$ cat src/rtl/ikaopll_busq.sv
// Host write queue for the IKAOPLL bus port: buffers {A0,D} writes and replays them with YM2413 strobe/wait timing.
// Optional sticky overflow flag enabled by defining IKAOPLL_BUSQ_OVF_FLAG_EN.
module ikaopll_busq #(
    parameter int DEPTH      = 16,
    parameter int STROBE_LEN = 4,
    parameter int ADDR_WAIT  = 12,
    parameter int DATA_WAIT  = 84
) (
    input  logic                       i_EMUCLK,
    input  logic                       i_RST,
    input  logic                       i_phiM_PCEN_n,
    input  logic                       i_VALID,
    output logic                       o_READY,
    input  logic                       i_A0,
    input  logic [7:0]                 i_D,
    output logic [$clog2(DEPTH):0]     o_LEVEL,
    output logic                       o_EMPTY,
    output logic                       o_BUSY,
    output logic                       o_OVF,
    output logic                       o_CS_n,
    output logic                       o_WR_n,
    output logic                       o_A0,
    output logic [7:0]                 o_D
);
    localparam int PW   = $clog2(DEPTH);
    localparam int LW   = PW + 1;
    localparam int MAXW = (ADDR_WAIT > DATA_WAIT) ? ADDR_WAIT : DATA_WAIT;
    localparam int WW   = $clog2(MAXW + 1);
    localparam int SW   = $clog2(STROBE_LEN + 1);

    typedef enum logic [2:0] {
        ST_IDLE   = 3'd0,
        ST_SETUP  = 3'd1,
        ST_STROBE = 3'd2,
        ST_HOLD   = 3'd3,
        ST_WAIT   = 3'd4
    } state_t;

    state_t          state, state_nx;
    logic [SW-1:0]   strb_cnt, strb_cnt_nx;
    logic [WW-1:0]   wait_cnt, wait_cnt_nx;
    logic            cs_n_nx, wr_n_nx, a0_nx;
    logic [7:0]      d_nx;
    logic [PW-1:0]   wr_ptr, rd_ptr;
    logic [LW-1:0]   level_nx;
    logic [8:0]      mem [DEPTH];
    logic            tick, push, pop;

    assign tick = ~i_phiM_PCEN_n;
    // o_READY is registered from occupancy, so a push at full is refused even if a pop coincides
    assign push = i_VALID & o_READY;
    assign pop  = tick & (state == ST_IDLE) & (o_LEVEL != LW'(0));
    assign level_nx = o_LEVEL + LW'(push) - LW'(pop);

    // FIFO storage; no reset needed since pointers and level define validity
    always_ff @(posedge i_EMUCLK) begin
        if (push) begin
            mem[wr_ptr] <= {i_A0, i_D};
        end
    end

    // Replay sequencer next-state and bus drive
    always_comb begin
        state_nx    = state;
        strb_cnt_nx = strb_cnt;
        wait_cnt_nx = wait_cnt;
        cs_n_nx     = o_CS_n;
        wr_n_nx     = o_WR_n;
        a0_nx       = o_A0;
        d_nx        = o_D;
        if (tick) begin
            case (state)
                ST_IDLE: begin
                    if (o_LEVEL != LW'(0)) begin
                        state_nx      = ST_SETUP;
                        cs_n_nx       = 1'b0;
                        wr_n_nx       = 1'b1;
                        {a0_nx, d_nx} = mem[rd_ptr];
                    end else begin
                        cs_n_nx = 1'b1;
                        wr_n_nx = 1'b1;
                    end
                end
                ST_SETUP: begin
                    state_nx    = ST_STROBE;
                    wr_n_nx     = 1'b0;
                    strb_cnt_nx = SW'(STROBE_LEN);
                end
                ST_STROBE: begin
                    if (strb_cnt <= SW'(1)) begin
                        state_nx    = ST_HOLD;
                        wr_n_nx     = 1'b1;
                        strb_cnt_nx = SW'(0);
                    end else begin
                        strb_cnt_nx = strb_cnt - SW'(1);
                    end
                end
                ST_HOLD: begin
                    state_nx    = ST_WAIT;
                    cs_n_nx     = 1'b1;
                    wait_cnt_nx = o_A0 ? WW'(DATA_WAIT) : WW'(ADDR_WAIT);
                end
                ST_WAIT: begin
                    if (wait_cnt <= WW'(1)) begin
                        state_nx    = ST_IDLE;
                        wait_cnt_nx = WW'(0);
                    end else begin
                        wait_cnt_nx = wait_cnt - WW'(1);
                    end
                end
                default: begin
                    state_nx = ST_IDLE;
                    cs_n_nx  = 1'b1;
                    wr_n_nx  = 1'b1;
                end
            endcase
        end else begin
            state_nx = state;
        end
    end

    // State, pointers and all registered outputs
    always_ff @(posedge i_EMUCLK or posedge i_RST) begin
        if (i_RST) begin
            state    <= ST_IDLE;
            strb_cnt <= SW'(0);
            wait_cnt <= WW'(0);
            wr_ptr   <= PW'(0);
            rd_ptr   <= PW'(0);
            o_LEVEL  <= LW'(0);
            o_EMPTY  <= 1'b1;
            o_READY  <= 1'b1;
            o_BUSY   <= 1'b0;
            o_CS_n   <= 1'b1;
            o_WR_n   <= 1'b1;
            o_A0     <= 1'b0;
            o_D      <= 8'h00;
        end else begin
            state    <= state_nx;
            strb_cnt <= strb_cnt_nx;
            wait_cnt <= wait_cnt_nx;
            wr_ptr   <= push ? wr_ptr + PW'(1) : wr_ptr;
            rd_ptr   <= pop  ? rd_ptr + PW'(1) : rd_ptr;
            o_LEVEL  <= level_nx;
            o_EMPTY  <= (level_nx == LW'(0));
            o_READY  <= (level_nx != LW'(DEPTH));
            o_BUSY   <= (state_nx != ST_IDLE) || (level_nx != LW'(0));
            o_CS_n   <= cs_n_nx;
            o_WR_n   <= wr_n_nx;
            o_A0     <= a0_nx;
            o_D      <= d_nx;
        end
    end

`ifdef IKAOPLL_BUSQ_OVF_FLAG_EN
    logic ovf;

    // Sticky: any request seen while the queue reports not-ready
    always_ff @(posedge i_EMUCLK or posedge i_RST) begin
        if (i_RST) begin
            ovf <= 1'b0;
        end else begin
            ovf <= ovf | (i_VALID & ~o_READY);
        end
    end

    assign o_OVF = ovf;
`else
    assign o_OVF = 1'b0;
`endif

endmodule
$ cat config.mk
export PLATFORM = ihp-sg13g2
export DESIGN_NAME = ikaopll_busq
export DESIGN_NICKNAME = d
export VERILOG_FILES = /design/src/rtl/ikaopll_busq.sv
export SDC_FILE = /design/constraint.sdc
export NUM_CORES = 1
export LEC_CHECK = 0
export ABC_AREA = 0
export BUFFER_PORTS_ARGS = -buffer_cell sg13g2_buf_2
export CORE_MARGIN = 24
export CORE_UTILIZATION = 60
export CTS_CLUSTER_SIZE = 7
export DETAILED_ROUTE_END_ITERATION = 10
export GPL_ROUTABILITY_DRIVEN = 0
export PLACE_DENSITY = 0.81
export REMOVE_ABC_BUFFERS = 1
export SETUP_SLACK_MARGIN = 0.4
export SYNTH_ARGS = -nofsm -noshare
export SYNTH_HDL_FRONTEND = slang
export SYNTH_SLANG_ARGS = --single-unit
export TNS_END_PERCENT = 10
$ cat constraint.sdc
create_clock -name i_EMUCLK -period 1.4 [get_ports i_EMUCLK]
set_clock_uncertainty 0.05 [all_clocks]
set_input_delay 0.14 -clock i_EMUCLK [delete_from_list [all_inputs] [get_ports i_EMUCLK]]
set_output_delay 0.14 -clock i_EMUCLK [all_outputs]
set_load 0.005 [all_outputs]
$ cat ihp-sg13g2_excerpts/config.mk
# From ihp-sg13g2/config.mk (excerpt)
# A value set with ?= is a default, which the design's own settings replace.
export DONT_USE_CELLS += \
sg13g2_lgcp_1 \
sg13g2_sighold \
sg13g2_slgcp_1 \
sg13g2_dfrbp_2
export MIN_ROUTING_LAYER    ?= Metal2
export MAX_ROUTING_LAYER    ?= Metal5
$ cat ihp-sg13g2_excerpts/tech.lef
# From ihp-sg13g2/lef/sg13g2_tech.lef (excerpt)
LAYER Metal1
  TYPE ROUTING ;
  DIRECTION HORIZONTAL ;
  PITCH 0.42 ;
  WIDTH 0.16 ;
END Metal1
LAYER Metal2
  TYPE ROUTING ;
  DIRECTION VERTICAL ;
  PITCH 0.48 ;
  WIDTH 0.20 ;
END Metal2
LAYER Metal3
  TYPE ROUTING ;
  DIRECTION HORIZONTAL ;
  PITCH 0.42 ;
  WIDTH 0.20 ;
END Metal3
LAYER Metal4
  TYPE ROUTING ;
  DIRECTION VERTICAL ;
  PITCH 0.48 ;
  WIDTH 0.20 ;
END Metal4
LAYER Metal5
  TYPE ROUTING ;
  DIRECTION HORIZONTAL ;
  PITCH 0.42 ;
  WIDTH 0.20 ;
END Metal5
# From ihp-sg13g2/lef/sg13g2_stdcell.lef (excerpt)
SITE CoreSite
  CLASS CORE ;
  SIZE 0.48 BY 3.78 ;
END CoreSite
$ cat ihp-sg13g2_excerpts/setRC.tcl
# From ihp-sg13g2/setRC.tcl (excerpt)
# kohm/um and pF/um, for estimates until the routed wires are extracted.
set_layer_rc -layer Metal2 -resistance 2.53519E-03 -capacitance 1.69121E-04
set_layer_rc -layer Metal3 -resistance 1.54329E-03 -capacitance 1.82832E-04
set_layer_rc -layer Metal4 -resistance 6.31424E-04 -capacitance 1.66454E-04
set_layer_rc -layer Metal5 -resistance 6.84051E-04 -capacitance 8.57431E-05
set_wire_rc -signal -resistance 2.07259E-03 -capacitance 1.73072E-04
set_wire_rc -clock -resistance 2.48603E-03 -capacitance 1.44812E-04
$ cat ihp-sg13g2_excerpts/cells.lib
/* Excerpt of the cell library that the flow read, with its values unchanged. Cells: for some kinds
   of gate, the type with the most instances after synthesis of the first run. It also covers part
   of the worst setup path after synthesis of the first run. Delay tables are given for some arcs of
   that path, cut to the rows and columns near its slews and loads. Where several tables fit an
   arc's edges, the slowest sets its delay; tables that set no delay on this path are left out. The
   other tables are samples, cut to their first index points. Everything else is left out. */
/* ihp-sg13g2/lib/sg13g2_stdcell_typ_1p20V_25C.lib */
library (sg13g2_stdcell_typ_1p20V_25C) {
  delay_model : table_lookup;
  capacitive_load_unit (1,pf);
  leakage_power_unit : "1pW";
  time_unit : "1ns";
  voltage_unit : "1V";
  nom_temperature : 25;
  nom_voltage : 1.2;
  operating_conditions (sg13g2_stdcell_typ_1p20V_25C) {
    process : 1;
    temperature : 25;
    voltage : 1.2;
  }
  power_lut_template (POWER_7x7ds1) {
    variable_1 : input_transition_time;
    variable_2 : total_output_net_capacitance;
  }
  lu_table_template (TIMING_DELAY_7x7ds1) {
    variable_1 : input_net_transition;
    variable_2 : total_output_net_capacitance;
  }
  power_lut_template (passive_POWER_7x1ds1) {
    variable_1 : input_transition_time;
  }
  cell (sg13g2_buf_1) {
    area : 7.2576;
    cell_leakage_power : 110.317;
    pin (X) {
      direction : "output";
      function : "A";
      max_capacitance : 0.3;
    }
    pin (A) {
      direction : "input";
      capacitance : 0.00226339;
    }
  }
  cell (sg13g2_buf_4) {
    area : 14.5152;
    pin (X) {
      direction : "output";
      function : "A";
      max_capacitance : 1.2;
      timing () {
        related_pin : "A";
        timing_sense : positive_unate;
        timing_type : combinational;
        cell_rise (TIMING_DELAY_7x7ds1) {
          index_1 ("0.0186, 0.0966, 0.174");
          index_2 ("0.001, 0.0936, 0.156");
          values ( \
            "0.0708627, 0.146472, 0.190494", \
            "0.112562, 0.189354, 0.233147", \
            "0.142069, 0.221334, 0.264958" \
          );
        }
      }
    }
    pin (A) {
      direction : "input";
      capacitance : 0.00370215;
    }
  }
  cell (sg13g2_dfrbpq_1) {
    area : 48.9888;
    cell_leakage_power : 510.516;
    pin (Q) {
      direction : "output";
      function : "IQ";
      max_capacitance : 0.3;
      timing () {
        related_pin : "CLK";
        timing_sense : non_unate;
        timing_type : rising_edge;
        cell_rise (TIMING_DELAY_7x7ds1) {
          index_1 ("0.0186, 0.0966");
          index_2 ("0.001, 0.0234");
          values ( \
            "0.156312, 0.221556", \
            "0.193883, 0.259702" \
          );
        }
      }
    }
    pin (CLK) {
      direction : "input";
      capacitance : 0.00276968;
      internal_power () {
        rise_power (passive_POWER_7x1ds1) {
          index_1 ("0.0186, 0.0966, 0.174");
          values ( \
            "0.0110468, 0.0106605, 0.0106869" \
          );
        }
      }
    }
    pin (D) {
      direction : "input";
      capacitance : 0.00141962;
    }
    pin (RESET_B) {
      direction : "input";
      capacitance : 0.00508666;
    }
    ff (IQ,IQN) {
      clear : "RESET_B'";
      clocked_on : "CLK";
      next_state : "D";
    }
  }
  cell (sg13g2_mux2_1) {
    area : 18.144;
    cell_leakage_power : 246.339;
    pin (X) {
      direction : "output";
      function : "(!S*A0)+(S*A1)";
      max_capacitance : 0.3;
      internal_power () {
        related_pin : "S";
        rise_power (POWER_7x7ds1) {
          index_1 ("0.0186, 0.0966");
          index_2 ("0.001, 0.0234, 0.039");
          values ( \
            "0.00907677, 0.00945737, 0.00948487", \
            "0.00898543, 0.00934673, 0.00940513" \
          );
        }
      }
    }
    pin (A0) {
      direction : "input";
      capacitance : 0.00278055;
    }
    pin (A1) {
      direction : "input";
      capacitance : 0.00288461;
    }
    pin (S) {
      direction : "input";
      capacitance : 0.00505031;
    }
  }
  cell (sg13g2_mux4_1) {
    area : 38.1024;
    pin (X) {
      direction : "output";
      function : "(A0*(!S0*!S1))+(A1*(S0*!S1))+(A2*(!S0*S1))+(A3*(S0*S1))";
      max_capacitance : 0.3;
      timing () {
        related_pin : "A1";
        timing_sense : positive_unate;
        timing_type : combinational;
        cell_fall (TIMING_DELAY_7x7ds1) {
          index_1 ("0.0186, 0.0966");
          index_2 ("0.001, 0.0234");
          values ( \
            "0.161784, 0.241322", \
            "0.192336, 0.271941" \
          );
        }
      }
      timing () {
        related_pin : "S0";
        timing_sense : negative_unate;
        timing_type : combinational;
        when : "(A2 * !A3 * S1)";
        cell_fall (TIMING_DELAY_7x7ds1) {
          index_1 ("0.0186, 0.0966, 0.174");
          index_2 ("0.001, 0.0234");
          values ( \
            "0.194835, 0.275779", \
            "0.234428, 0.315231", \
            "0.259685, 0.3404" \
          );
        }
      }
    }
    pin (A0) {
      direction : "input";
      capacitance : 0.0027824;
    }
    pin (A1) {
      direction : "input";
      capacitance : 0.00275974;
    }
    pin (A2) {
      direction : "input";
      capacitance : 0.00278105;
    }
    pin (A3) {
      direction : "input";
      capacitance : 0.00284281;
    }
    pin (S0) {
      direction : "input";
      capacitance : 0.00824878;
    }
    pin (S1) {
      direction : "input";
      capacitance : 0.00501805;
    }
  }
  cell (sg13g2_o21ai_1) {
    area : 9.072;
    cell_leakage_power : 126.64;
    pin (Y) {
      direction : "output";
      function : "!((A1+A2)*B1)";
      max_capacitance : 0.3;
    }
    pin (A1) {
      direction : "input";
      capacitance : 0.00337155;
    }
    pin (A2) {
      direction : "input";
      capacitance : 0.0033406;
    }
    pin (B1) {
      direction : "input";
      capacitance : 0.00320963;
    }
  }
}
# --- After elaboration in Yosys (flattened, before gate mapping) ---
# Memories as Yosys holds them, arrays and structs flattened. A register that Yosys moved wholly into a read port is not among the register bits.
# Index checks and enable logic that the tools add are counted.
op_classes:
  mul: 0
  n_mux: 16
  add_sub_neg: 6
  n_bitwise: 6
  order_cmp: 2
  shift: 0
  reduce_logical: 15
  div_mod_pow: 0
  eq_ne: 6
ops:
  columns: ["operator", "n"]
  rows:
  - ["$mux W3", 5]
  - ["$pmux W3 S5", 1]
  - ["$mux W7", 2]
  - ["$pmux W7 S2", 1]
  - ["$reduce_bool A5 Y1", 2]
  - ["$add A4 B1 Y4 const B", 2]
  - ["$le A7 B1 Y1 const B", 1]
  - ["$sub A7 B1 Y7 const B", 1]
  - ["$eq A3 B2 Y1 const B", 2]
  - ["$pmux W3 S2", 1]
  - ["$reduce_and A2 Y1", 3]
  - ["$reduce_and A3 Y1", 2]
  - ["$add A5 B1 Y5", 1]
  - ["$logic_not A5 Y1", 1]
  - ["$ne A5 B5 Y1 const B", 1]
  - ["$sub A5 B1 Y5", 1]
  - ["$mux W1", 4]
  - ["$reduce_bool A2 Y1", 2]
  - ["$and A1 B1 Y1", 3]
  - ["$eq A3 B1 Y1 const B", 1]
  - ["$eq A3 B3 Y1 const B", 1]
  - ["$le A3 B1 Y1 const B", 1]
  - ["$logic_not A3 Y1", 1]
  - ["$not A1 Y1", 3]
  - ["other kinds (8)", 8]
totals:
  inputBits: 13
  mem_count: 1
  out_inout_bits: 20
  mem_bits_ro: 0
  latch_bits: 0
  elab_cells: 63
  mem_bits_rw: 144
  register_bits: 31
memory_table:
  columns: ["memory", "depth", "word_bits", "rd", "rd_clocked_by_memory_dff", "write_ports", "line", "rtl"]
  rows:
  - ["mem", 16, 9, 1, 1, 1, "46", "logic [8:0] mem [DEPTH];"]

# --- Logic depth before layout (Yosys ltp) ---
# Gate-level depths: netlist of the first run.
depth:
  word_depth: 6
  ltp_mapped: 7

# --- Least setup slack after synthesis of the first run ---
# No wires, ideal clock.
synth_path:
  path_type: "register to register"
  startpoint: "register rd_ptr[1]"
  endpoint: "register o_D[0]"
  slack_ns: 0.134
  period_less_slack_ns: 1.266
  arrival_ns: 1.094
  path_stages_with_launch: 7
  cell_sequence: "dfrbpq_1 buf_1 buf_4 buf_4 mux4_1 mux4_1 mux2_1"
synth_rtl:
  columns: ["item", "line", "rtl"]
  rows:
  - ["start: declaration", "44", "logic [PW-1:0] wr_ptr, rd_ptr;"]
  - ["start signal: assignment", "143", "rd_ptr <= pop ? rd_ptr + PW'(1) : rd_ptr;"]
  - ["end signal: assignment", "151", "o_D <= d_nx;"]
  - ["end: declaration", "23", "output logic [7:0] o_D"]

# --- Final worst setup path of the first run ---
layout_path:
  startpoint: "register state[1]"
  endpoint: "register wait_cnt[5]"
layout_via:
  elab_chain_cells: 3
  elab_cells_between_ends: 5
layout_lines:
  columns: ["item", "line", "rtl"]
  rows:
  - ["start: declaration", "39", "state_t state, state_nx;"]
  - ["start signal: assignment", "139", "state <= state_nx;"]
  - ["$eq A3 B3 Y1 / $eq A3 B2 Y1 (equally long branches)", "72", "case (state)"]
  - ["$reduce_bool A2 Y1 (no source line)", null, null]
  - ["$reduce_and A2 Y1 (no source line)", null, null]
  - ["end signal: assignment", "141", "wait_cnt <= wait_cnt_nx;"]
  - ["end: declaration", "41", "logic [WW-1:0] wait_cnt, wait_cnt_nx;"]
# Parallel ways exist; a longest one is shown, timed or not.
# A chain may end at the register's enable or synchronous reset.

# --- Use of the excerpt's cells after synthesis of the first run ---
synth_cell_usage:
  columns: ["cell_type", "n", "total_area_um2"]
  rows:
  - ["dfrbpq_1", 184, 9013.9]
  - ["mux2_1", 152, 2757.9]
  - ["mux4_1", 45, 1714.6]
  - ["buf_1", 43, 312.1]
  - ["o21ai_1", 31, 281.2]
  - ["buf_4", 3, 43.5]
  - ["types not in the excerpt (29)", 166, 1558.5]
  - ["all cells", 624, 15681.7]

# --- Worst setup path after synthesis of the first run, arc by arc ---
# No wires, ideal clock.
synth_path_start:
  path_type: "register to register"
  launch_clock_arrival_ns: 0.0000
synth_arcs:
  columns: ["cell_type", "arc", "edge_in_out", "input_transition_ns", "fanout", "load_pF", "cell_delay_ns", "out_arrival_ns"]
  rows:
  - ["dfrbpq_1", "CLK->Q", "rise->rise", 0.0000, 1, 0.0023, 0.1511, 0.1511]
  - ["buf_1", "A->X", "rise->rise", 0.0221, 3, 0.0092, 0.0752, 0.2263]
  - ["buf_4", "A->X", "rise->rise", 0.0474, 10, 0.0923, 0.1613, 0.3876]
  - ["buf_4", "A->X", "rise->rise", 0.1060, 10, 0.0807, 0.1825, 0.5700]
  - ["mux4_1", "S0->X", "rise->fall", 0.0959, 1, 0.0027, 0.2403, 0.8103]
  - ["mux4_1", "A1->X", "fall->fall", 0.0378, 1, 0.0027, 0.1755, 0.9858]
  - ["mux2_1", "A0->X", "fall->fall", 0.0430, 1, 0.0014, 0.1085, 1.0943]
synth_capture:
  arrival_ns: 1.0943
  required_ns: 1.2282
  slack_ns: 0.1339

==> flow_results.xml, run 1 <==
<?xml version="1.0" encoding="UTF-8"?>
<metrics>
  <group name="detailed_routing">
    <metric name="via_count" unit="">5579</metric>
    <metric name="post_drt_via_cell_ratio" unit="">6.165</metric>
    <metric name="post-route-drc-count" unit="">0</metric>
    <metric name="detail-route-antenna-nets" unit="">0</metric>
    <metric name="detailroute.wirelength.metal4" unit="um">779</metric>
    <metric name="top_layer" unit="">Metal5</metric>
    <metric name="routed-wl-metal3" unit="mm">11.35</metric>
    <metric name="wl_per_cell" unit="um">30.01</metric>
    <metric name="route.layer.metal2.wl" unit="mm">15.01</metric>
    <metric name="detailedRoute.firstIterationViolations" unit="">246</metric>
    <metric name="final_wirelength" unit="mm">27.16</metric>
    <metric name="drt_pass1_iterations" unit="">4</metric>
  </group>
  <group name="worst_setup_path">
    <metric name="worstSetupPathType" unit="">reg -&gt; reg</metric>
    <metric name="timing.critical_path.fanout_max" unit="">8</metric>
    <metric name="critical_path.reg2reg.startpoint" unit="">state[1]</metric>
    <metric name="cp-start-kind" unit="">register</metric>
    <metric name="arrival_time_of_data_at_the_critical_path_endpoint" unit="ns">1.41</metric>
    <metric name="register_to_register_path_depth" unit="">7</metric>
    <metric name="crit-reg2reg-capture" unit="">wait_cnt[5]</metric>
    <metric name="worst-endpoint-required" unit="ns">1.58</metric>
    <metric name="reg2reg_slack" unit="ns">0.17</metric>
    <metric name="nature_of_the_critical_path_endpoint" unit="">register</metric>
  </group>
  <group name="floorplan">
    <metric name="floorplan.die.height" unit="um">209.7</metric>
    <metric name="initial_utilization" unit="%">61.25</metric>
    <metric name="placeableCoreArea" unit="um^2">25600</metric>
    <metric name="die_area" unit="um^2">43960</metric>
    <metric name="die_w" unit="um">209.7</metric>
    <metric name="ios" unit="">33</metric>
    <metric name="row_count" unit="">42</metric>
    <metric name="tap_cells" unit="">0</metric>
  </group>
  <group name="sta">
    <metric name="drv_fanout" unit="">1</metric>
    <metric name="tightest_pin_transition" unit="ns">0.2843</metric>
    <metric name="final_min_period_over_clock_period" unit="%">87.73</metric>
    <metric name="timing.final.max_slew_violations" unit="">0</metric>
    <metric name="max_fclk" unit="GHz">0.8142</metric>
    <metric name="slew_headroom" unit="%">88.66</metric>
    <metric name="rsz_0062_raised_after_global_routing" unit="">yes</metric>
    <metric name="whs" unit="ns">0.04190</metric>
    <metric name="finalHoldViolCount" unit="">0</metric>
    <metric name="layout_min_cycle_time" unit="ns">1.228</metric>
    <metric name="setup_viol" unit="">0</metric>
  </group>
  <group name="clock_tree">
    <metric name="cts_buffers" unit="">49</metric>
    <metric name="tritoncts" unit="">built</metric>
    <metric name="clk_transition_reported_paths" unit="ns">0.03</metric>
    <metric name="clock_path_buffers" unit="">3</metric>
    <metric name="cts.sink_count" unit="">184</metric>
    <metric name="cts_root_buffer_type" unit="">sg13g2_buf_8</metric>
    <metric name="cts.htree.levels" unit="">5</metric>
    <metric name="insertion_delay" unit="ns">0.37</metric>
  </group>
  <group name="synthesis">
    <metric name="post_synth_num_cell_types" unit="">35</metric>
    <metric name="yosysWarnings" unit="">1</metric>
    <metric name="netlist_area" unit="um^2">15680</metric>
    <metric name="synth.avg_cell_area" unit="um^2">25.13</metric>
    <metric name="synth_common_cells" unit="">sg13g2_dfrbpq_1 (184), sg13g2_mux2_1 (152), sg13g2_mux4_1 (45)</metric>
    <metric name="yosysTopAreaCell" unit="">sg13g2_dfrbpq_1</metric>
    <metric name="synth_most_common_cell" unit="">sg13g2_dfrbpq_1</metric>
    <metric name="synth_top_cell_area_share" unit="%">57.48</metric>
    <metric name="postSynthCellCount" unit="">624</metric>
    <metric name="number_of_synthesized_register_bits" unit="">184</metric>
    <metric name="seq_total_area_yosys" unit="%">57.48</metric>
    <metric name="ys_dominant_reg_cell" unit="">sg13g2_dfrbpq_1</metric>
    <metric name="post_synth_main_area_contributors" unit="">sg13g2_dfrbpq_1 (57%), sg13g2_mux2_1 (18%), sg13g2_mux4_1 (11%), sg13g2_buf_1 (2.0%), sg13g2_o21ai_1 (1.8%)</metric>
  </group>
  <group name="finish">
    <metric name="finalInstanceArea" unit="um^2">19470</metric>
    <metric name="antenna-diode-count" unit="">0</metric>
    <metric name="area_growth" unit="%">24.18</metric>
    <metric name="post-route-util" unit="%">76.06</metric>
    <metric name="layout-drive-gt1-share" unit="%">16.69</metric>
    <metric name="finalNetCount" unit="">912</metric>
  </group>
  <group name="placed_design">
    <metric name="dpl.hpwl" unit="mm">19.56</metric>
    <metric name="numPortBuffers" unit="">31</metric>
    <metric name="placed_cell_area" unit="um^2">17360</metric>
  </group>
  <group name="grt">
    <metric name="grt_start_max_net_pins" unit="">17</metric>
    <metric name="antenna_found_initial" unit="">0</metric>
    <metric name="grt_pass1_vias" unit="">6030</metric>
    <metric name="grt_first_pass_wirelength" unit="mm">42.62</metric>
    <metric name="global_route.overflow_total" unit="">0</metric>
    <metric name="global_route.usage.total" unit="%">8.327</metric>
  </group>
  <group name="min_path">
    <metric name="whs_path_depth" unit="">4</metric>
    <metric name="holdCritPathClass" unit="">in -&gt; reg</metric>
    <metric name="hold_path.startpoint" unit="">i_phiM_PCEN_n</metric>
    <metric name="hold-path-endpoint" unit="">wait_cnt[1]</metric>
  </group>
  <group name="pwr">
    <metric name="vdd_drop_max" unit="V">0.01246</metric>
    <metric name="power_density" unit="nW/um^2">1167</metric>
    <metric name="leakage" unit="nW">552.4</metric>
    <metric name="finalPower" unit="W">0.02272</metric>
  </group>
  <group name="flow_run">
    <metric name="max_cap_viol_count" unit="">0</metric>
  </group>
  <group name="status">
    <metric name="run_status" unit="">complete, but fails checks</metric>
    <metric name="violated_checks" unit="">fanout limit</metric>
  </group>
</metrics>
## cells in the final DEF, fill, tap and decap left out, types with 6 or more instances in the layout
cell | netlist | final
sg13g2_dfrbpq_1 | 184 | 177
sg13g2_mux2_1 | 152 | 152
sg13g2_tiehi | 1 | 144
sg13g2_buf_1 | 43 | 61
sg13g2_buf_8 | 1 | 54
sg13g2_buf_2 | 19 | 47
sg13g2_mux4_1 | 45 | 45
sg13g2_o21ai_1 | 31 | 31
sg13g2_inv_1 | 20 | 28
sg13g2_nor2_1 | 25 | 20
sg13g2_buf_16 | 0 | 17
sg13g2_a21oi_1 | 13 | 13
sg13g2_nand2_1 | 13 | 13
sg13g2_xnor2_1 | 12 | 12
sg13g2_nand3_1 | 10 | 10
sg13g2_dlygate4sd3_1 | 0 | 9
sg13g2_buf_4 | 3 | 8
sg13g2_dfrbpq_2 | 0 | 7
sg13g2_nor2_2 | 1 | 6
sg13g2_or2_1 | 6 | 6
sg13g2_nor4_2 | 2 | 6
## state kept, by name, summed over array words and instances (netlist names), 3 cells and up
signal	count
mem	144
o_LEVEL	5
wait_cnt	7
strb_cnt	3
state	3
o_D	8
rd_ptr	4
wr_ptr	4
## cell families after synthesis
logic type,share of synthesized area (%)
DFF,57.48
xor gates and xnor gates,1.111
AOI/OAI and AO/OA,3.100
and+or+nand+nor,5.484
other,0.09256
muxes,28.52
buffers and inverters,4.212
## layout make-up
type                    count  area (um^2)
clock buffers              49         1504
clock inverters             8        43.55
fillers                   930         6131
inverters                  20        108.9
multi-input cells         352         6066
flip-flops and latches    184         9027
tie cells                 145         1052
repair buffers            147         1673
## power by group
group / total [W] / internal [W] / switching [W]
Sequential: 0.0116 / 0.0105 / 0.00106
Combinational: 0.00609 / 0.00377 / 0.00232
Clock: 0.00505 / 0.00341 / 0.00164
## stage by stage
| stage | cells | setup slack (ns) | TNS [ns] |
|---|---|---|---|
| 3_3_place_gp | 822 | 0.09713 | 0 |
| 4_1_cts | 903 | 0.1878 | 0 |
| 2_1_floorplan | 701 | -0.7009 | -11.65 |
| 6_report | 905 | 0.1718 | 0 |
| 3_5_place_dp | 822 | 0.05441 | 0 |
| 5_1_grt | 905 | 0.08382 | 0 |
## critical path, cell delays in order, from the launching register on
cell and delay [ns]:
sg13g2_dfrbpq_1 0.18, sg13g2_buf_1 0.13, sg13g2_nor2_2 0.15, sg13g2_nand2_1 0.11
sg13g2_buf_2 0.14, sg13g2_nor3_2 0.13, sg13g2_nand2_1 0.10, sg13g2_o21ai_1 0.11
## worst max-delay path by stage
stage / startpoint / end / cells past startpoint
floorplan: rd_ptr[1] / o_D[0] / 3
detailed placement: i_phiM_PCEN_n / o_D[0] / 6
global placement: o_READY / mem[0][3] / 5
global route: state[0] / o_EMPTY / 6
finish: state[1] / wait_cnt[5] / 7
CTS: state[1] / o_READY / 6
## per-layer routing
layer	vias to the layer above	GRT usage (%)
Metal1	2857	-
Metal2	2592	21.73
Metal3	126	12.51
Metal4	4	0.07899
Metal5	-	0
## repair_timing
| action | 4_1_cts | 5_1_grt |
|---|---|---|
| gates resized for setup | 28 | 18 |
| setup endpoints to repair | 183 | 184 |
| hold buffers | 9 | 0 |
| pin swaps | 13 | 8 |
| endpoints found under the hold margin | 33 | 0 |
| setup buffers | 15 | 2 |
| gates cloned | 0 | 0 |
(Power assumes the default switching activity.)
==> inputs of run 2 (changes only) <==
--- a/config.mk
+++ b/config.mk
@@ -6,7 +6,7 @@
 export NUM_CORES = 1
 export LEC_CHECK = 0
 export ABC_AREA = 0
-export BUFFER_PORTS_ARGS = -buffer_cell sg13g2_buf_2
+export BUFFER_PORTS_ARGS = -buffer_cell sg13g2_buf_4
 export CORE_MARGIN = 24
 export CORE_UTILIZATION = 60
 export CTS_CLUSTER_SIZE = 7
==> flow_results.xml, run 2 (synthesized netlist as in run 1, its figures left out) <==
<?xml version="1.0" encoding="UTF-8"?>
<metrics>
  <group name="status">
    <metric name="run_status" unit="">complete, but fails checks</metric>
    <metric name="violated_checks" unit="">fanout limit</metric>
  </group>
  <group name="floorplan">
    <metric name="placeableCoreArea" unit="um^2">25600</metric>
    <metric name="row_count" unit="">42</metric>
    <metric name="tap_cells" unit="">0</metric>
    <metric name="die_w" unit="um">209.7</metric>
    <metric name="floorplan.die.height" unit="um">209.7</metric>
    <metric name="initial_utilization" unit="%">61.25</metric>
    <metric name="ios" unit="">33</metric>
    <metric name="die_area" unit="um^2">43960</metric>
  </group>
  <group name="sta">
    <metric name="finalHoldViolCount" unit="">0</metric>
    <metric name="final_min_period_over_clock_period" unit="%">87.60</metric>
    <metric name="rsz_0062_raised_after_global_routing" unit="">yes</metric>
    <metric name="tightest_pin_transition" unit="ns">0.3148</metric>
    <metric name="setup_viol" unit="">0</metric>
    <metric name="whs" unit="ns">0.03632</metric>
    <metric name="fin_ws" unit="ns">0.1735</metric>
    <metric name="layout_min_cycle_time" unit="ns">1.226</metric>
    <metric name="setup_tns" unit="ns">0</metric>
    <metric name="max_fclk" unit="GHz">0.8154</metric>
    <metric name="timing.final.max_slew_violations" unit="">0</metric>
    <metric name="drv_fanout" unit="">1</metric>
    <metric name="slew_headroom" unit="%">87.45</metric>
  </group>
  <group name="grt">
    <metric name="global_route.usage.total" unit="%">8.859</metric>
    <metric name="antenna_found_initial" unit="">0</metric>
    <metric name="grt_first_pass_wirelength" unit="mm">44.88</metric>
    <metric name="global_route.overflow_total" unit="">0</metric>
    <metric name="grt_start_max_net_pins" unit="">17</metric>
    <metric name="grt_pass1_vias" unit="">5985</metric>
  </group>
  <group name="worst_setup_path">
    <metric name="register_to_register_path_depth" unit="">8</metric>
    <metric name="arrival_time_of_data_at_the_critical_path_endpoint" unit="ns">1.43</metric>
    <metric name="cp-start-kind" unit="">register</metric>
    <metric name="worst-endpoint-required" unit="ns">1.60</metric>
    <metric name="worstSetupPathType" unit="">reg -&gt; reg</metric>
    <metric name="timing.critical_path.fanout_max" unit="">6</metric>
    <metric name="nature_of_the_critical_path_endpoint" unit="">register</metric>
  </group>
  <group name="clock_tree">
    <metric name="clock_path_buffers" unit="">3</metric>
    <metric name="tritoncts" unit="">built</metric>
    <metric name="cts.sink_count" unit="">184</metric>
    <metric name="cts_buffers" unit="">49</metric>
    <metric name="clk_transition_reported_paths" unit="ns">0.03</metric>
    <metric name="insertion_delay" unit="ns">0.38</metric>
    <metric name="cts.htree.levels" unit="">5</metric>
    <metric name="cts_root_buffer_type" unit="">sg13g2_buf_8</metric>
  </group>
  <group name="finish">
    <metric name="mostFrequentLayoutCell" unit="">sg13g2_dfrbpq_1</metric>
    <metric name="finalNetCount" unit="">924</metric>
    <metric name="finalInstanceArea" unit="um^2">19990</metric>
    <metric name="antenna-diode-count" unit="">0</metric>
    <metric name="largest_register_by_flop_count" unit="">mem</metric>
    <metric name="area_growth" unit="%">27.44</metric>
    <metric name="largest_register_ff_count" unit="">144</metric>
    <metric name="top_registers" unit="">mem (144), o_D (8), wait_cnt (7)</metric>
    <metric name="commonest_cells_after_routing_fill_and_taps_aside" unit="">sg13g2_dfrbpq_1 (171), sg13g2_mux2_1 (152), sg13g2_tiehi (144), sg13g2_buf_8 (59), sg13g2_buf_1 (56)</metric>
    <metric name="post-route-util" unit="%">78.05</metric>
    <metric name="layout-drive-gt1-share" unit="%">20.50</metric>
  </group>
  <group name="detailed_routing">
    <metric name="post_drt_via_cell_ratio" unit="">6.361</metric>
    <metric name="drt_pass1_iterations" unit="">4</metric>
    <metric name="detailedRoute.firstIterationViolations" unit="">406</metric>
    <metric name="final_wirelength" unit="mm">30.33</metric>
    <metric name="detail-route-antenna-nets" unit="">0</metric>
    <metric name="wl_per_cell" unit="um">33.07</metric>
    <metric name="post-route-drc-count" unit="">0</metric>
    <metric name="via_count" unit="">5833</metric>
  </group>
  <group name="placed_design">
    <metric name="placed_cell_area" unit="um^2">17470</metric>
    <metric name="detailedPlace.worstSlack" unit="ns">0.03692</metric>
    <metric name="numPortBuffers" unit="">31</metric>
    <metric name="dpl.hpwl" unit="mm">19.99</metric>
  </group>
  <group name="pwr">
    <metric name="combinational_power_share" unit="%">28.4</metric>
    <metric name="power_density" unit="nW/um^2">1170</metric>
    <metric name="cell_internal_pwr" unit="W">0.01806</metric>
    <metric name="total_switching_power" unit="W">0.005323</metric>
    <metric name="seq_power_share" unit="%">49.7</metric>
    <metric name="leakage" unit="nW">540.8</metric>
    <metric name="clock_power_share" unit="%">21.8</metric>
    <metric name="p_sw_share" unit="%">22.76</metric>
    <metric name="vdd_drop_max" unit="V">0.01378</metric>
  </group>
  <group name="min_path">
    <metric name="holdCritPathClass" unit="">in -&gt; reg</metric>
    <metric name="whs_path_depth" unit="">3</metric>
  </group>
  <group name="flow_run">
    <metric name="max_cap_viol_count" unit="">0</metric>
  </group>
</metrics>
[run 2: power by group through the flow]
stage          clock, W  combinational, W  sequential [W]
5_1_grt         0.00536           0.00706          0.0118
2_1_floorplan         0           0.00408          0.0116
3_3_place_gp          0           0.00566          0.0114
4_1_cts         0.00511           0.00638          0.0115
3_5_place_dp          0           0.00583          0.0116
6_report        0.00511           0.00665          0.0116
[run 2: critical path: stages (launching register included)]
cell	delay [ns]
sg13g2_dfrbpq_2	0.18
sg13g2_buf_1	0.07
sg13g2_buf_1	0.07
sg13g2_nor2_2	0.13
sg13g2_nand2_2	0.12
sg13g2_buf_1	0.10
sg13g2_nor4_1	0.20
sg13g2_o21ai_1	0.12
sg13g2_nand3_1	0.05
[run 2: final timing paths]
path	to	slack, ns	startpoint
setup reg to reg	wait_cnt[4]	0.17	state[0]
hold / removal	wait_cnt[3]	0.04	i_phiM_PCEN_n
max in group asynchronous	wait_cnt[6]	0.84	i_RST
setup / recovery	wait_cnt[4]	0.17	state[0]
hold reg to reg	wait_cnt[6]	0.26	wait_cnt[6]
min in group asynchronous	o_LEVEL[4]	0.06	i_RST
[run 2: area by class of cell]
type                            instances  area, um^2
Timing Repair Buffer                  159        2119
Clock inverter                          8       43.55
Clock buffer                           49        1504
Fill cell                             859        5619
Inverter                               20       112.5
Tie cell                              145        1052
Multi-Input combinational cell        352        6116
Sequential cell                       184        9038
[run 2: per-stage QoR]
stage	power, W	cells
3_5_place_dp	0.01739	822
2_1_floorplan	0.01565	701
4_1_cts	0.02303	903
5_1_grt	0.02421	917
3_3_place_gp	0.01709	822
6_report	0.02338	917
[run 2: repair_timing]
item,4_1_cts,5_1_grt
hold endpoints to repair,31,0
hold buffers,8,0
pin swaps,18,20
gates resized for setup,67,38
setup endpoints to repair,184,184
setup buffers,16,14
[run 2: layer usage]
layer	GRT usage [%]	vias up	wire (um)
Metal1	-	2870	-
Metal2	23.14	2764	16680
Metal3	13.34	199	12480
Metal4	0.02962	0	1165
Metal5	0	-	0
==> inputs of run 3 (changes only) <==
--- a/config.mk
+++ b/config.mk
@@ -5,7 +5,7 @@
 export SDC_FILE = /design/constraint.sdc
 export NUM_CORES = 1
 export LEC_CHECK = 0
-export ABC_AREA = 0
+export ABC_AREA = 1
 export BUFFER_PORTS_ARGS = -buffer_cell sg13g2_buf_4
 export CORE_MARGIN = 24
 export CORE_UTILIZATION = 60
==> flow_results.xml, run 3 <==
<?xml version="1.0" encoding="UTF-8"?>
<metrics>
  <group name="floorplan">
    <metric name="ios" unit="">33</metric>
    <metric name="floorplan.die.height" unit="um">209.7</metric>
    <metric name="initial_utilization" unit="%">61.27</metric>
    <metric name="die_w" unit="um">209.7</metric>
    <metric name="die_area" unit="um^2">43980</metric>
    <metric name="row_count" unit="">42</metric>
    <metric name="placeableCoreArea" unit="um^2">25600</metric>
    <metric name="tap_cells" unit="">0</metric>
  </group>
  <group name="grt">
    <metric name="global_route.usage.total" unit="%">9.960</metric>
    <metric name="grt_start_max_net_pins" unit="">17</metric>
    <metric name="grt_first_pass_wirelength" unit="mm">51.49</metric>
    <metric name="grt_pass1_vias" unit="">7653</metric>
    <metric name="antenna_found_initial" unit="">0</metric>
    <metric name="global_route.overflow_total" unit="">0</metric>
  </group>
  <group name="pwr">
    <metric name="leakage" unit="nW">489.6</metric>
    <metric name="finalPower" unit="W">0.02352</metric>
    <metric name="power_density" unit="nW/um^2">1126</metric>
    <metric name="vdd_drop_max" unit="V">0.01089</metric>
  </group>
  <group name="min_path">
    <metric name="holdCritPathClass" unit="">in -&gt; reg</metric>
  </group>
  <group name="worst_setup_path">
    <metric name="worstSetupPathType" unit="">reg -&gt; reg</metric>
    <metric name="cp_top_family" unit="">simple AND/OR/NAND/NOR gates</metric>
    <metric name="worstPathCellList" unit="">inv_2 -&gt; nand3_1 -&gt; buf_1 -&gt; nand4_1 -&gt; buf_2 -&gt; nand2_2 -&gt; xnor2_1 -&gt; nor2_2 -&gt; nor2b_2 -&gt; nand3_1</metric>
    <metric name="worst-endpoint-required" unit="ns">1.59</metric>
    <metric name="slowest_delay" unit="ns">0.20</metric>
    <metric name="critical-path-slowest-cell" unit="">sg13g2_dfrbpq_1</metric>
    <metric name="reg2reg_slack" unit="ns">-0.003</metric>
    <metric name="critPathMostFrequentCell" unit="">sg13g2_nand3_1</metric>
    <metric name="cp-start-kind" unit="">register</metric>
    <metric name="timing.critical_path.fanout_max" unit="">3</metric>
    <metric name="arrival_time_of_data_at_the_critical_path_endpoint" unit="ns">1.59</metric>
    <metric name="timing.critical_path.buf_inv" unit="">3</metric>
    <metric name="nature_of_the_critical_path_endpoint" unit="">register</metric>
  </group>
  <group name="clock_tree">
    <metric name="tritoncts" unit="">built</metric>
    <metric name="cts_buffers" unit="">49</metric>
    <metric name="cts.htree.levels" unit="">5</metric>
    <metric name="clk_transition_reported_paths" unit="ns">0.03</metric>
    <metric name="cts.sink_count" unit="">184</metric>
    <metric name="cts_root_buffer_type" unit="">sg13g2_buf_8</metric>
    <metric name="insertion_delay" unit="ns">0.37</metric>
    <metric name="clock_path_buffers" unit="">3</metric>
  </group>
  <group name="finish">
    <metric name="layout-drive-gt1-share" unit="%">20.15</metric>
    <metric name="fillers" unit="">868</metric>
    <metric name="largest_register_ff_count" unit="">144</metric>
    <metric name="multi_input_comb_area" unit="um^2">6018</metric>
    <metric name="antenna-diode-count" unit="">0</metric>
    <metric name="commonest_cells_after_routing_fill_and_taps_aside" unit="">sg13g2_o21ai_1 (177), sg13g2_dfrbpq_1 (174), sg13g2_nand2_1 (168), sg13g2_tiehi (144), sg13g2_buf_1 (92)</metric>
    <metric name="largest_register_by_flop_count" unit="">mem</metric>
    <metric name="finalNetCount" unit="">1322</metric>
    <metric name="top_registers" unit="">mem (144), o_D (8), wait_cnt (7)</metric>
    <metric name="area_growth" unit="%">33.12</metric>
    <metric name="register_area" unit="um^2">9032</metric>
    <metric name="mostFrequentLayoutCell" unit="">sg13g2_o21ai_1</metric>
    <metric name="post-route-util" unit="%">81.57</metric>
  </group>
  <group name="detailed_routing">
    <metric name="via_count" unit="">8463</metric>
    <metric name="drt_pass1_iterations" unit="">4</metric>
    <metric name="final_wirelength" unit="mm">38.47</metric>
    <metric name="wl_per_cell" unit="um">29.25</metric>
    <metric name="post-route-drc-count" unit="">0</metric>
    <metric name="route.layer.metal2.wl" unit="mm">18.83</metric>
    <metric name="routed-wl-metal3" unit="mm">15.31</metric>
    <metric name="detail-route-antenna-nets" unit="">0</metric>
    <metric name="detailroute.wirelength.metal4" unit="mm">4.199</metric>
    <metric name="detailedRoute.firstIterationViolations" unit="">728</metric>
    <metric name="post_drt_via_cell_ratio" unit="">6.436</metric>
  </group>
  <group name="sta">
    <metric name="whs" unit="ns">0.02680</metric>
    <metric name="finalHoldViolCount" unit="">0</metric>
    <metric name="rsz_0062_raised_after_global_routing" unit="">yes</metric>
    <metric name="drv_fanout" unit="">1</metric>
    <metric name="layout_min_cycle_time" unit="ns">1.403</metric>
    <metric name="setup_viol" unit="">1</metric>
    <metric name="final_min_period_over_clock_period" unit="%">100.2</metric>
    <metric name="timing.final.max_slew_violations" unit="">0</metric>
    <metric name="fin_ws" unit="ns">-0.002873</metric>
    <metric name="setup_tns" unit="ns">-0.002873</metric>
    <metric name="max_fclk" unit="GHz">0.7128</metric>
    <metric name="tightest_pin_transition" unit="ns">0.2629</metric>
    <metric name="slew_headroom" unit="%">89.52</metric>
  </group>
  <group name="synthesis">
    <metric name="synth.avg_cell_area" unit="um^2">16.07</metric>
    <metric name="postSynthCellCount" unit="">976</metric>
    <metric name="yosysTopAreaCell" unit="">sg13g2_dfrbpq_1</metric>
    <metric name="synth_top_cell_area_share" unit="%">57.46</metric>
    <metric name="seq_total_area_yosys" unit="%">57.46</metric>
    <metric name="ys_dominant_reg_cell" unit="">sg13g2_dfrbpq_1</metric>
    <metric name="synth_most_common_cell" unit="">sg13g2_nand2_1</metric>
    <metric name="synth_common_cells" unit="">sg13g2_nand2_1 (205), sg13g2_dfrbpq_1 (184), sg13g2_o21ai_1 (177)</metric>
    <metric name="post_synth_num_cell_types" unit="">29</metric>
    <metric name="netlist_area" unit="um^2">15690</metric>
    <metric name="yosysWarnings" unit="">1</metric>
    <metric name="number_of_synthesized_register_bits" unit="">184</metric>
    <metric name="post_synth_main_area_contributors" unit="">sg13g2_dfrbpq_1 (57%), sg13g2_o21ai_1 (10%), sg13g2_nand2_1 (9.5%), sg13g2_nand3_1 (4.5%), sg13g2_nand2b_1 (3.4%)</metric>
  </group>
  <group name="flow_run">
    <metric name="max_cap_viol_count" unit="">0</metric>
  </group>
  <group name="placed_design">
    <metric name="dpl.hpwl" unit="mm">23.53</metric>
    <metric name="numPortBuffers" unit="">31</metric>
  </group>
  <group name="status">
    <metric name="violated_checks" unit="">fanout limit, setup timing</metric>
    <metric name="run_status" unit="">complete, but fails checks</metric>
  </group>
</metrics>
==> run 3: changes by cell type after synthesis, sizes merged, moves of 37 or more <==
cell / previous run / this run
mux2: 152 / 0
nand3: 10 / 78
o21ai: 31 / 177
inv: 20 / 57
mux4: 45 / 0
nand2: 13 / 213
nand2b: 5 / 58
==> run 3: final timing paths <==
kind,from,endpoint,cells after the start
max in group asynchronous,i_RST,o_D[2],3
worst max register to register,o_LEVEL[0],o_EMPTY,10
min in group asynchronous,i_RST,o_EMPTY,3
worst min-delay path,i_D[7],mem[1][7],3
worst max-delay path,o_LEVEL[0],o_EMPTY,10
worst min register to register,mem[0][8],mem[0][8],2
==> run 3: power by group <==
group | total, W | switching (W) | internal, W
Clock | 0.00513 | 0.00172 | 0.00341
Sequential | 0.0114 | 0.00104 | 0.0103
Combinational | 0.00701 | 0.00395 | 0.00306
Total | 0.0235 | 0.00671 | 0.0168
==> run 3: cell families after synthesis <==
group | synth area share (%)
compound gates | 15.20
xor+xnor | 0.6476
buf+inv | 5.771
flops | 57.46
other cells | 0.09252
simple gates | 20.83
==> run 3: routing by layer <==
layer | up-vias | global-route usage [%] | share of wire (%)
Metal2 | 3943 | 25.10 | 49
Metal3 | 582 | 15.37 | 40
Metal1 | 3924 | - | -
Metal4 | 14 | 0.4641 | 11
Metal5 | - | 0.01561 | 0.31
==> run 3: worst min-delay path, delay by kind of cell <==
kind / cells / cell delay, ns
compound gates: 1 / 0.09
buf+inv: 2 / 0.18
==> run 3: area by class of cell <==
class | instances | area share [%]
repair buffers | 211 | 13.73
clock buffers | 49 | 7.202
inverters | 57 | 1.755
clock inverters | 8 | 0.2085
multi-input cells | 661 | 28.82
tie cells | 145 | 5.039
flip-flops and latches | 184 | 43.25
==> run 3: metrics by stage <==
stage	area (um^2)	worst slack [ns]	instances
finish	20890	-0.002873	1315
global route	20890	-0.06858	1315
CTS	19810	0.1298	1292
detailed placement	17690	-0.02179	1208
global placement	17690	0.03622	1208
floorplan	16150	-0.6127	1047
==> run 3: timing repair <==
| item | CTS | global route |
|---|---|---|
| setup buffers | 21 | 23 |
| hold buffers | 6 | 0 |
| endpoints found under the hold margin | 13 | 0 |
| pin swaps | 15 | 50 |
| gates resized for setup | 60 | 160 |
| endpoints found under the setup margin | 180 | 182 |
